$ cat src/rtl/bridge_top.sv
// bridge_top: AHB-lite slave to APB master bridge.
//
// Ports:
//   Hclk       - clock; all state changes on its rising edge
//   Hresetn    - synchronous reset, active-HIGH despite the name
//   Hwrite     - AHB direction (1 = write)
//   Hreadyin   - AHB bus ready
//   Haddr      - AHB address (32 bits)
//   Hwdata     - AHB write data (32 bits)
//   Htrans     - AHB transfer type (00 IDLE, 01 BUSY, 10 NONSEQ, 11 SEQ)
//   Prdata     - APB read data (32 bits)
//   Hreadyout  - bridge ready, 0 inserts a wait state
//   Hresp      - AHB response (00 OKAY, 01 ERROR)
//   Hrdata     - AHB read data, combinational copy of Prdata
//   Penable, Pwrite, Pselx (one-hot, 3 bits), Paddr, Pwdata - registered APB master outputs
//
// Build option:
//   BRIDGE_ERR_RESP_EN - when defined, an active transfer to an address outside the bridge
//                        window gets a two-cycle ERROR response; otherwise it is ignored.

module bridge_top (
   input  logic        Hclk,
   input  logic        Hresetn,
   input  logic        Hwrite,
   input  logic        Hreadyin,
   input  logic [31:0] Haddr,
   input  logic [31:0] Hwdata,
   input  logic [1:0]  Htrans,
   input  logic [31:0] Prdata,
   output logic        Hreadyout,
   output logic [1:0]  Hresp,
   output logic [31:0] Hrdata,
   output logic        Penable,
   output logic        Pwrite,
   output logic [2:0]  Pselx,
   output logic [31:0] Paddr,
   output logic [31:0] Pwdata
);

   localparam logic [2:0] StIdle    = 3'd0;
   localparam logic [2:0] StRead    = 3'd1;
   localparam logic [2:0] StRenable = 3'd2;
   localparam logic [2:0] StWwait   = 3'd3;
   localparam logic [2:0] StWrite   = 3'd4;
   localparam logic [2:0] StWenable = 3'd5;
`ifdef BRIDGE_ERR_RESP_EN
   localparam logic [2:0] StErr1    = 3'd6;
   localparam logic [2:0] StErr2    = 3'd7;
`endif

   logic [2:0]  state_q, state_d;
   logic [31:0] addr_q, addr_d;      // write address held across the data phase
   logic [2:0]  sel_q, sel_d;        // decoded select for the pending write
   logic        penable_q, penable_d;
   logic        pwrite_q, pwrite_d;
   logic [2:0]  pselx_q, pselx_d;
   logic [31:0] paddr_q, paddr_d;
   logic [31:0] pwdata_q, pwdata_d;

   logic        active;     // NONSEQ/SEQ with bus ready
   logic        in_range;
   logic        valid;
   logic [2:0]  decoded;

   assign active   = Hreadyin && Htrans[1];
   assign in_range = (Haddr >= 32'h8000_0000) && (Haddr <= 32'h8BFF_FFFF);
   assign valid    = active && in_range;

   // Each slave owns a 64 MB slice selected by Haddr[27:26].
   always_comb begin
      decoded = 3'b000;
      unique case (Haddr[27:26])
         2'b00:   decoded = 3'b001;
         2'b01:   decoded = 3'b010;
         2'b10:   decoded = 3'b100;
         default: decoded = 3'b000;
      endcase
   end

   always_comb begin
      state_d   = state_q;
      addr_d    = addr_q;
      sel_d     = sel_q;
      penable_d = 1'b0;
      pwrite_d  = pwrite_q;
      pselx_d   = pselx_q;
      paddr_d   = paddr_q;
      pwdata_d  = pwdata_q;
      case (state_q)
         StRead: begin
            state_d   = StRenable;
            penable_d = 1'b1;
         end
         StWwait: begin
            // Hwdata is valid in this AHB data-phase cycle
            state_d  = StWrite;
            paddr_d  = addr_q;
            pselx_d  = sel_q;
            pwrite_d = 1'b1;
            pwdata_d = Hwdata;
         end
         StWrite: begin
            state_d   = StWenable;
            penable_d = 1'b1;
         end
`ifdef BRIDGE_ERR_RESP_EN
         StErr1: begin
            state_d = StErr2;
         end
`endif
         default: begin
            // Ready states (IDLE, RENABLE, WENABLE, ERR2) sample a new transfer
            state_d = StIdle;
            pselx_d = 3'b000;
            if (valid) begin
               addr_d = Haddr;
               sel_d  = decoded;
               if (Hwrite) begin
                  state_d = StWwait;
               end else begin
                  // Reads go straight to the APB setup phase
                  state_d  = StRead;
                  paddr_d  = Haddr;
                  pselx_d  = decoded;
                  pwrite_d = 1'b0;
               end
            end
`ifdef BRIDGE_ERR_RESP_EN
            else if (active) begin
               state_d = StErr1;
            end
`endif
         end
      endcase
   end

   always_ff @(posedge Hclk) begin
      if (Hresetn) begin
         state_q   <= StIdle;
         addr_q    <= 32'h0;
         sel_q     <= 3'b000;
         penable_q <= 1'b0;
         pwrite_q  <= 1'b0;
         pselx_q   <= 3'b000;
         paddr_q   <= 32'h0;
         pwdata_q  <= 32'h0;
      end else begin
         state_q   <= state_d;
         addr_q    <= addr_d;
         sel_q     <= sel_d;
         penable_q <= penable_d;
         pwrite_q  <= pwrite_d;
         pselx_q   <= pselx_d;
         paddr_q   <= paddr_d;
         pwdata_q  <= pwdata_d;
      end
   end

`ifdef BRIDGE_ERR_RESP_EN
   assign Hreadyout = !((state_q == StRead) || (state_q == StWwait) ||
                        (state_q == StWrite) || (state_q == StErr1));
   assign Hresp     = ((state_q == StErr1) || (state_q == StErr2)) ? 2'b01 : 2'b00;
`else
   assign Hreadyout = !((state_q == StRead) || (state_q == StWwait) || (state_q == StWrite));
   assign Hresp     = 2'b00;
`endif

   assign Hrdata  = Prdata;
   assign Penable = penable_q;
   assign Pwrite  = pwrite_q;
   assign Pselx   = pselx_q;
   assign Paddr   = paddr_q;
   assign Pwdata  = pwdata_q;

endmodule

$ cat config.mk
export PLATFORM = ihp-sg13g2
export DESIGN_NAME = bridge_top
export DESIGN_NICKNAME = d
export VERILOG_FILES = /design/src/rtl/bridge_top.sv
export SDC_FILE = /design/constraint.sdc
export NUM_CORES = 1
export LEC_CHECK = 0
export ABC_AREA = 1
export BUFFER_PORTS_ARGS = -buffer_cell sg13g2_buf_2
export CAP_MARGIN = 20
export CORE_UTILIZATION = 52
export CTS_CLUSTER_SIZE = 7
export DETAILED_ROUTE_END_ITERATION = 12
export GPL_ROUTABILITY_DRIVEN = 0
export PLACE_DENSITY = 0.83
export SLEW_MARGIN = 40
export SYNTH_ARGS = -nofsm -noshare
export SYNTH_HDL_FRONTEND = slang
export SYNTH_SLANG_ARGS = --single-unit
$ cat constraint.sdc
create_clock -name Hclk -period 1.2 [get_ports Hclk]
set_input_delay 0.24 -clock Hclk [delete_from_list [all_inputs] [get_ports Hclk]]
set_output_delay 0.24 -clock Hclk [all_outputs]
set_load 0.05 [all_outputs]
# == Word level (Yosys, flattened, before mapping) ==
# Cells that the tools add are included.
# Widths: inputs -> output; s select.
# op_classes
n_lt_le_gt_ge,2
n_eq_ne,6
n_mux,14
bitwise_logic,2
n_reduce_logical,12
# ops
op,count
$mux 32,2
$pmux 32 s2,1
$ge 32x32->1 const B,1
$le 32x32->1 const B,1
$pmux 3 s3,2
$mux 3,2
$pmux 3 s2,1
$mux 2,2
$eq 3x1->1 const B,1
$eq 3x2->1 const B,1
$eq 3x3->1 const B,1
$logic_and 1x1->1,3
$mux 1,3
$reduce_and 3->1,1
$reduce_or 3->1,1
$eq 2x1->1 const B,1
$eq 2x2->1 const B,1
$logic_not 2->1,1
$logic_or 1x1->1,2
$ne 2x1->1 const B,1
$not 1->1,2
$pmux 1 s2,1
$reduce_and 2->1,1
$reduce_bool 2->1,1
2 further kinds,2
# totals
register_bits,107
in_bits,102
output_inout_bits,104
word_cells,44

# == Depth between registers and ports, before layout ==
# Gate-level depths: netlist (run 1).
# logic_depth
ltp_word,5
ltp_mapped,12
depth_no_buf,9

# == Worst setup path after synthesis (run 1) ==
# No wires, ideal clock.
# synth_path
kind,register -> register
startpoint,register state_q[0]
endpoint,register sel_q[0]
setup_time_ns,0.126
arrival_ns,1.006
required_ns,1.074
path_slack_ns,0.068
stages_incl_launch_ff,13
path_buffers,3
synth_period_minus_slack_ns,1.132
path_cell_list,dfrbpq_1 -> inv_2 -> nor2_2 -> nand2_1 -> buf_4 -> inv_4 -> nor2_2 -> nand2_2 -> buf_8 -> inv_8 -> buf_8 -> nand2_1 -> a21oi_1
# synth_between
elab_chain_len,4
elab_cells_between_ends,6
cone_classes,eq/ne: 3; bitwise: 1; reduce/logical: 2
# synth_lines
element,line_no,rtl
"start, declared",51,"logic [2:0] state_q, state_d;"
"start signal, assigned",139,state_q <= StIdle;
"start signal, assigned",148,state_q <= state_d;
"$eq 3x1->1, or another cell as far along",89,case (state_q)
$reduce_or 3->1 (no line) *,n/a,
$not 1->1 (no line) *,n/a,
$reduce_and 2->1 (no line) *,n/a,
"end signal, assigned",150,sel_q <= sel_d;
"end, declared",53,"logic [2:0] sel_q, sel_d;"
# Every way passes the cells marked *; elsewhere a longest branch is shown, timed or not.
# A chain may end at the register's enable or synchronous reset.

# == Worst setup path in the final report (run 1) ==
# layout_path
startpoint,register state_q[0]
endpoint,output Hreadyout
# layout_between
elab_chain_len,4
elab_cells_between_ends,6
cone_classes,eq/ne: 3; reduce/logical: 3
# layout_lines
element,line_no,rtl
$eq 3x1->1 or $eq 3x2->1 (tied branches),164,assign Hreadyout = !((state_q == StRead) || (state_q == StWwait) || (state_q == StWrite));
$logic_or 1x1->1,164,
$logic_or 1x1->1 *,164,
$logic_not 1->1 *,164,
"end, declared",30,"output logic Hreadyout,"
# Marked as above.

==> results.sh, run 1 <==
export IMPL_slew_viol_final=0
export IMPL_rsz0062_at_grt="true"
export IMPL_metal4_length_um=339
export IMPL_status="complete, but fails checks"
export IMPL_worst_slew_pin_transition_ns=0.233
export IMPL_setup_slack_ns=0.0333
export IMPL_worst_r2r_cell_count=11
export IMPL_grt_max_degree=17
export IMPL_synth_ff_type="dfrbpq_1"
export IMPL_arrival_ns=0.93
export IMPL_clk_latency_ns=0.34
export IMPL_overflow=0
export IMPL_antenna_found_initial=0
export IMPL_fin_cells=884
export IMPL_syn_avg_cell_area_um2=16.2
export IMPL_place_ws_ns=-0.116
export IMPL_r2r_end="Paddr[5]"
export IMPL_grtUsageTotal=0.0915
export IMPL_dr_pass1_iters=4
export IMPL_power_density_nw_per_um2=569
export IMPL_critical_path_peak_fanout=3
export IMPL_ys_warn_count=1
export IMPL_cp_start_kind="register"
export IMPL_setup_violations_final=0
export IMPL_cts_htree_levels=4
export IMPL_ctsHoldBuffers=0
export IMPL_n_fill_cell=930
export IMPL_r2r_start="state_q[0]"
export IMPL_synth_compound_area_share=0.104
export IMPL_cpMaxStageDelayCell="dfrbpq_1"
export IMPL_path_clk_slew_ns=0.04
export IMPL_num_antenna_cells=0
export IMPL_slowest_delay_ns=0.18
export IMPL_nets=983
export IMPL_die_x_um=173
export IMPL_maxCapViolCount=0
export IMPL_drc=0
export IMPL_ir_drop_v=0.0136
export IMPL_synth_area_leaders="dfrbpq_1, a21oi_1, nor2_1"
export IMPL_first_global_vias=4685
export IMPL_min_delay_start="Hresetn"
export IMPL_period_minus_slack_ns=1.17
export IMPL_cp_num_buf_inv=2
export IMPL_path_cells="inv_2, nor2_2, nand2_2, nand2_2, nor2_2, buf_8"
export IMPL_yosys_area_top_type="dfrbpq_1"
export IMPL_tritoncts="built"
export IMPL_violations="fanout limit"
export IMPL_multi_input_comb_area_um2=3540
export IMPL_timing_fmax_ghz=0.857
export IMPL_syn_to_final_growth_pct=24.7
export IMPL_drv_fanout=1
export IMPL_yosysSeqAreaShare=0.526
export IMPL_cts_made_buffers=17
export IMPL_fin_util=0.662
export IMPL_p_leak_uw=0.470
export IMPL_wl_um=20500
export IMPL_synthTopCellsByCount="dfrbpq_1, nor2_1, a21oi_1, nand2_1, nor2_2"
export IMPL_core_um2=18700
export IMPL_cts_buffer_depth=2
export IMPL_postSynthCellCount=613
export IMPL_cp_required_ns=0.96
export IMPL_yosys_area_share_simple=0.249
export IMPL_dp_cells=857
export IMPL_area_sequential_um2=5240
export IMPL_min_to="addr_q[5]"
export IMPL_synthMuxAreaShare=0
export IMPL_root_buffer="buf_4"
export IMPL_portBuffers=138
export IMPL_ios=206
export IMPL_wl_metal2_um=11500
export IMPL_cp_end_kind="output pin"
export IMPL_synth_xor_area_frac=0
export IMPL_synth_comb_area_leader="simple AND/OR/NAND/NOR gates"
export IMPL_criticalPathCategory="register to output pin"
export IMPL_die_area_um2=30100
export IMPL_cp_depth=6
export IMPL_drive_above_1_share=0.330
export IMPL_clock_sinks=107
export IMPL_grt_pass1_wl_um=31900
export IMPL_yosys_area_top_type_share=0.526
export IMPL_wire_per_inst_um=23.2
export IMPL_skew_ns=0.00758
export IMPL_dr_wl_metal3_um=8750
export IMPL_synth_most_common_cell="dfrbpq_1"
export IMPL_tap_cell_count=0
export IMPL_r2r_setup_slack_ns=0.04
export IMPL_drt_iter0_markers=186
export IMPL_hold_violations=0
export IMPL_routed_via_density=5.18
export IMPL_cp_top_family="simple AND/OR/NAND/NOR gates"
export IMPL_ant_nets=0
export IMPL_fp_row_count=36
export IMPL_whs_path_depth=2
export IMPL_yosysUniqueCellTypes=24
export IMPL_min_period_over_period=0.972
export IMPL_finalInstanceArea_um2=12400
export IMPL_hp_class="primary input to register"
export IMPL_yosys_register_bits=107
export IMPL_fp_dieH_um=173
export IMPL_syn_area_um2=9960
export IMPL_initial_core_util=0.531
export IMPL_via_count=4579
export IMPL_placed_cell_area_um2=11800
export IMPL_hpwl_um=16600
export IMPL_slew_headroom=0.907
==> how the worst max path moves through the flow <==
stage,start,end,slack (ns)
after global routing,state_q[0],Hreadyout,-0.07
after detailed placement,Htrans[1],Paddr[21],-0.12
after floorplan,state_q[0],sel_q[0],0.07
after CTS,state_q[1],Hreadyout,-0.01
final,state_q[0],Hreadyout,0.03
after global placement,Haddr[30],addr_q[21],-0.03
==> what timing repair did <==
item | in CTS | in global routing
resized for setup | 5 | 33
pin swaps | 3 | 9
gates cloned | 0 | 0
setup buffers | 3 | 3
endpoints found under the setup margin | 9 | 95
==> metrics by stage <==
stage                     setup TNS (ns)  power (µW)  hold WS (ns)
final                                  0        7060        0.0985
after global routing              -0.502        7270        0.0540
after CTS                        -0.0133        7090        0.0788
after detailed placement           -1.34        5230         0.276
after global placement            -0.254        5220         0.274
after floorplan                        0        5210         0.264
==> report_power, final <==
part | switching (µW) | internal [µW]
sequential | 7.90 | 4850
combinational | 207 | 127
clock | 853 | 1020
total | 1070 | 5990
==> cells in the final DEF, fill, tap and decap left out, drive strengths merged <==
cell and instances:
nand2 53, nor2b 28, buf 235, nand3b 1, inv 53, nor3 26, o21ai 36, and3 3
nor2 123, dfrbpq 107, tielo 2, a21oi 78, nand3 32, tiehi 107
==> routing by layer <==
metal,part of all wire,GRT usage,vias up
Metal5,0.00019,0,-
Metal2,0.56,0.239,2056
Metal4,0.017,0.00134,2
Metal1,-,-,2445
Metal3,0.43,0.138,76
==> cell families (layout without fill, tap and decap cells) <==
family                 count (synthesis)  in the layout
AO/OA/AOI/OAI                        114            114
other                                  2            109
flip-flops                           107            107
AND/OR/NAND/NOR                      266            266
buffers and inverters                124            288
==> cell type report <==
type                            count  share of cell area
Sequential cell                   107               0.422
Multi-Input combinational cell    380               0.285
Timing Repair Buffer              218               0.171
Tie cell                          109              0.0637
Clock buffer                       17              0.0316
Inverter                           48              0.0246
Clock inverter                      5             0.00219
==> state kept, by name (all words and copies together) (netlist names) <==
register and cells:
addr_q 32, Penable 1, sel_q 3, Pselx 3
state_q 3, Pwrite 1, Pwdata 32, Paddr 32
Note: power is estimated with default switching activity, not from simulation.
==> run 2, diff against run 1 <==
--- a/config.mk
+++ b/config.mk
@@ -12,7 +12,7 @@
 export CTS_CLUSTER_SIZE = 7
 export DETAILED_ROUTE_END_ITERATION = 12
 export GPL_ROUTABILITY_DRIVEN = 0
-export PLACE_DENSITY = 0.83
+export PLACE_DENSITY = 0.85
 export SLEW_MARGIN = 40
 export SYNTH_ARGS = -nofsm -noshare
 export SYNTH_HDL_FRONTEND = slang
==> run 2 against run 1 <==
Effect of this change:
- the flow still finishes with violations (fanout limit)
- utilization up 0.35 points
- flip-flop and latch count did not move
- sequential power about the same
- cell count stayed put
- register-to-register slack barely moved
- non-clock buffer count did not move
- die area did not move
- highest routed layer is now Metal4
- combinational power is essentially flat
- clock skew decreased by 0.0025 ns
==> results.sh, run 2 (synthesis results as in run 1) <==
export IMPL_min_to="addr_q[8]"
export IMPL_ctsHoldBuffers=0
export IMPL_path_clk_slew_ns=0.04
export IMPL_min_period_over_period=0.972
export IMPL_drv_fanout=1
export IMPL_slew_headroom=0.922
export IMPL_hp_class="primary input to register"
export IMPL_root_buffer="buf_4"
export IMPL_syn_to_final_growth_pct=25.3
export IMPL_timing_fmax_ghz=0.857
export IMPL_min_delay_start="Hresetn"
export IMPL_cp_start_kind="register"
export IMPL_r2r_setup_slack_ns=0.05
export IMPL_clock_sinks=107
export IMPL_antenna_found_initial=0
export IMPL_tap_cell_count=0
export IMPL_rsz0062_at_grt="true"
export IMPL_skew_ns=0.00509
export IMPL_routed_via_density=4.95
export IMPL_setup_violations_final=0
export IMPL_dp_cells=857
export IMPL_cts_htree_levels=4
export IMPL_maxCapViolCount=0
export IMPL_period_minus_slack_ns=1.17
export IMPL_setup_slack_ns=0.0334
export IMPL_drc=0
export IMPL_overflow=0
export IMPL_power_density_nw_per_um2=566
export IMPL_criticalPathCategory="register to output pin"
export IMPL_nets=983
export IMPL_final_common_cell="buf_2"
export IMPL_ios=206
export IMPL_cp_end_kind="output pin"
export IMPL_area_sequential_um2=5240
export IMPL_whs_path_depth=2
export IMPL_slowest_delay_ns=0.18
export IMPL_hold_violations=0
export IMPL_die_area_um2=30100
export IMPL_fin_util=0.666
export IMPL_n_fill_cell=956
export IMPL_worst_slew_pin_transition_ns=0.195
export IMPL_slew_viol_final=0
export IMPL_finalInstanceArea_um2=12500
export IMPL_fp_row_count=36
export IMPL_multi_input_comb_area_um2=3540
export IMPL_fin_cells=884
export IMPL_p_leak_uw=0.460
export IMPL_core_um2=18700
export IMPL_path_cells="inv_2, nor2_2, nand2_2, inv_4, nor2_2, buf_8"
export IMPL_cpMaxStageDelayCell="dfrbpq_1"
export IMPL_portBuffers=138
export IMPL_r2r_end="Paddr[19]"
export IMPL_violations="fanout limit"
export IMPL_cp_required_ns=0.96
export IMPL_most_common_layout_cells="buf_2, tiehi, dfrbpq_1, nor2_1, a21oi_1"
export IMPL_drt_iter0_markers=193
export IMPL_initial_core_util=0.531
export IMPL_cts_buffer_depth=2
export IMPL_fp_dieH_um=173
export IMPL_clk_latency_ns=0.34
export IMPL_hpwl_um=15300
export IMPL_drive_above_1_share=0.322
export IMPL_grtUsageTotal=0.0868
export IMPL_arrival_ns=0.93
export IMPL_ir_drop_v=0.00936
export IMPL_wire_per_inst_um=21.8
export IMPL_critical_path_peak_fanout=5
export IMPL_crit_top_cell="nor2_2"
export IMPL_grt_max_degree=17
export IMPL_tns_ns=0
export IMPL_status="complete, but fails checks"
export IMPL_num_antenna_cells=0
export IMPL_r2r_start="state_q[0]"
export IMPL_via_count=4373
export IMPL_tritoncts="built"
export IMPL_ant_nets=0
export IMPL_die_x_um=173
export IMPL_place_ws_ns=-0.0330
export IMPL_dr_pass1_iters=4
export IMPL_first_global_vias=4620
export IMPL_grt_pass1_wl_um=30200
export IMPL_wl_um=19300
export IMPL_worst_r2r_cell_count=11
export IMPL_cts_made_buffers=17
export IMPL_placed_cell_area_um2=11900
## run 2: cell types whose count changed in the layout (fill, tap and decap cells not counted), moves of 6 or more
cell / previous run / this run
buf_2: 159 / 152
buf_8: 24 / 32
buf_1: 35 / 41
buf_4: 17 / 10
## run 2: metrics by stage
stage | total power [µW] | hold slack, ns
4_1_cts | 7110 | 0.0677
2_1_floorplan | 5210 | 0.264
3_5_place_dp | 5230 | 0.277
6_report | 7060 | 0.0812
5_1_grt | 7280 | 0.0424
3_3_place_gp | 5220 | 0.274
## run 2: power by group
group	total (µW)	internal [µW]	switching [µW]
sequential	4850	4850	7.40
clock	1880	1020	858
combinational	334	132	202
## run 2: final cells by class
cell class | count | area share
Multi-Input combinational cell | 380 | 0.284
Clock buffer | 17 | 0.0314
Clock inverter | 5 | 0.00218
Timing Repair Buffer | 218 | 0.175
Sequential cell | 107 | 0.420
Tie cell | 109 | 0.0634
Inverter | 48 | 0.0243
## run 2: per-layer routing
metal,vias up,GRT usage,part of all wire,wire [µm]
Metal3,84,0.135,0.43,8270
Metal4,0,0.00418,0.024,465
Metal5,-,0,0,0
Metal1,2440,-,-,-
Metal2,1849,0.217,0.55,10500
## run 2: critical path: cells and delay by family, from the launching register on
kind / cells / cell delay, ns
buf+inv: 3 / 0.17
flops: 1 / 0.18
simple gates: 3 / 0.25
## run 2: worst max path at each step
stage | startpoint | to | slack [ns] | depth (start not counted)
after floorplan | state_q[0] | sel_q[0] | 0.07 | 12
after global placement | Haddr[30] | addr_q[12] | -0.01 | 11
after detailed placement | Haddr[30] | addr_q[12] | -0.03 | 11
after CTS | state_q[0] | Hreadyout | -0.007 | 6
after global routing | state_q[0] | Hreadyout | -0.07 | 6
final | state_q[0] | Hreadyout | 0.03 | 6
## run 2: what timing repair did
item,CTS,global route
endpoints found under the setup margin,27,65
hold endpoints to repair,0,0
gates resized for setup,5,20
pin swaps,2,5
setup buffers,2,3
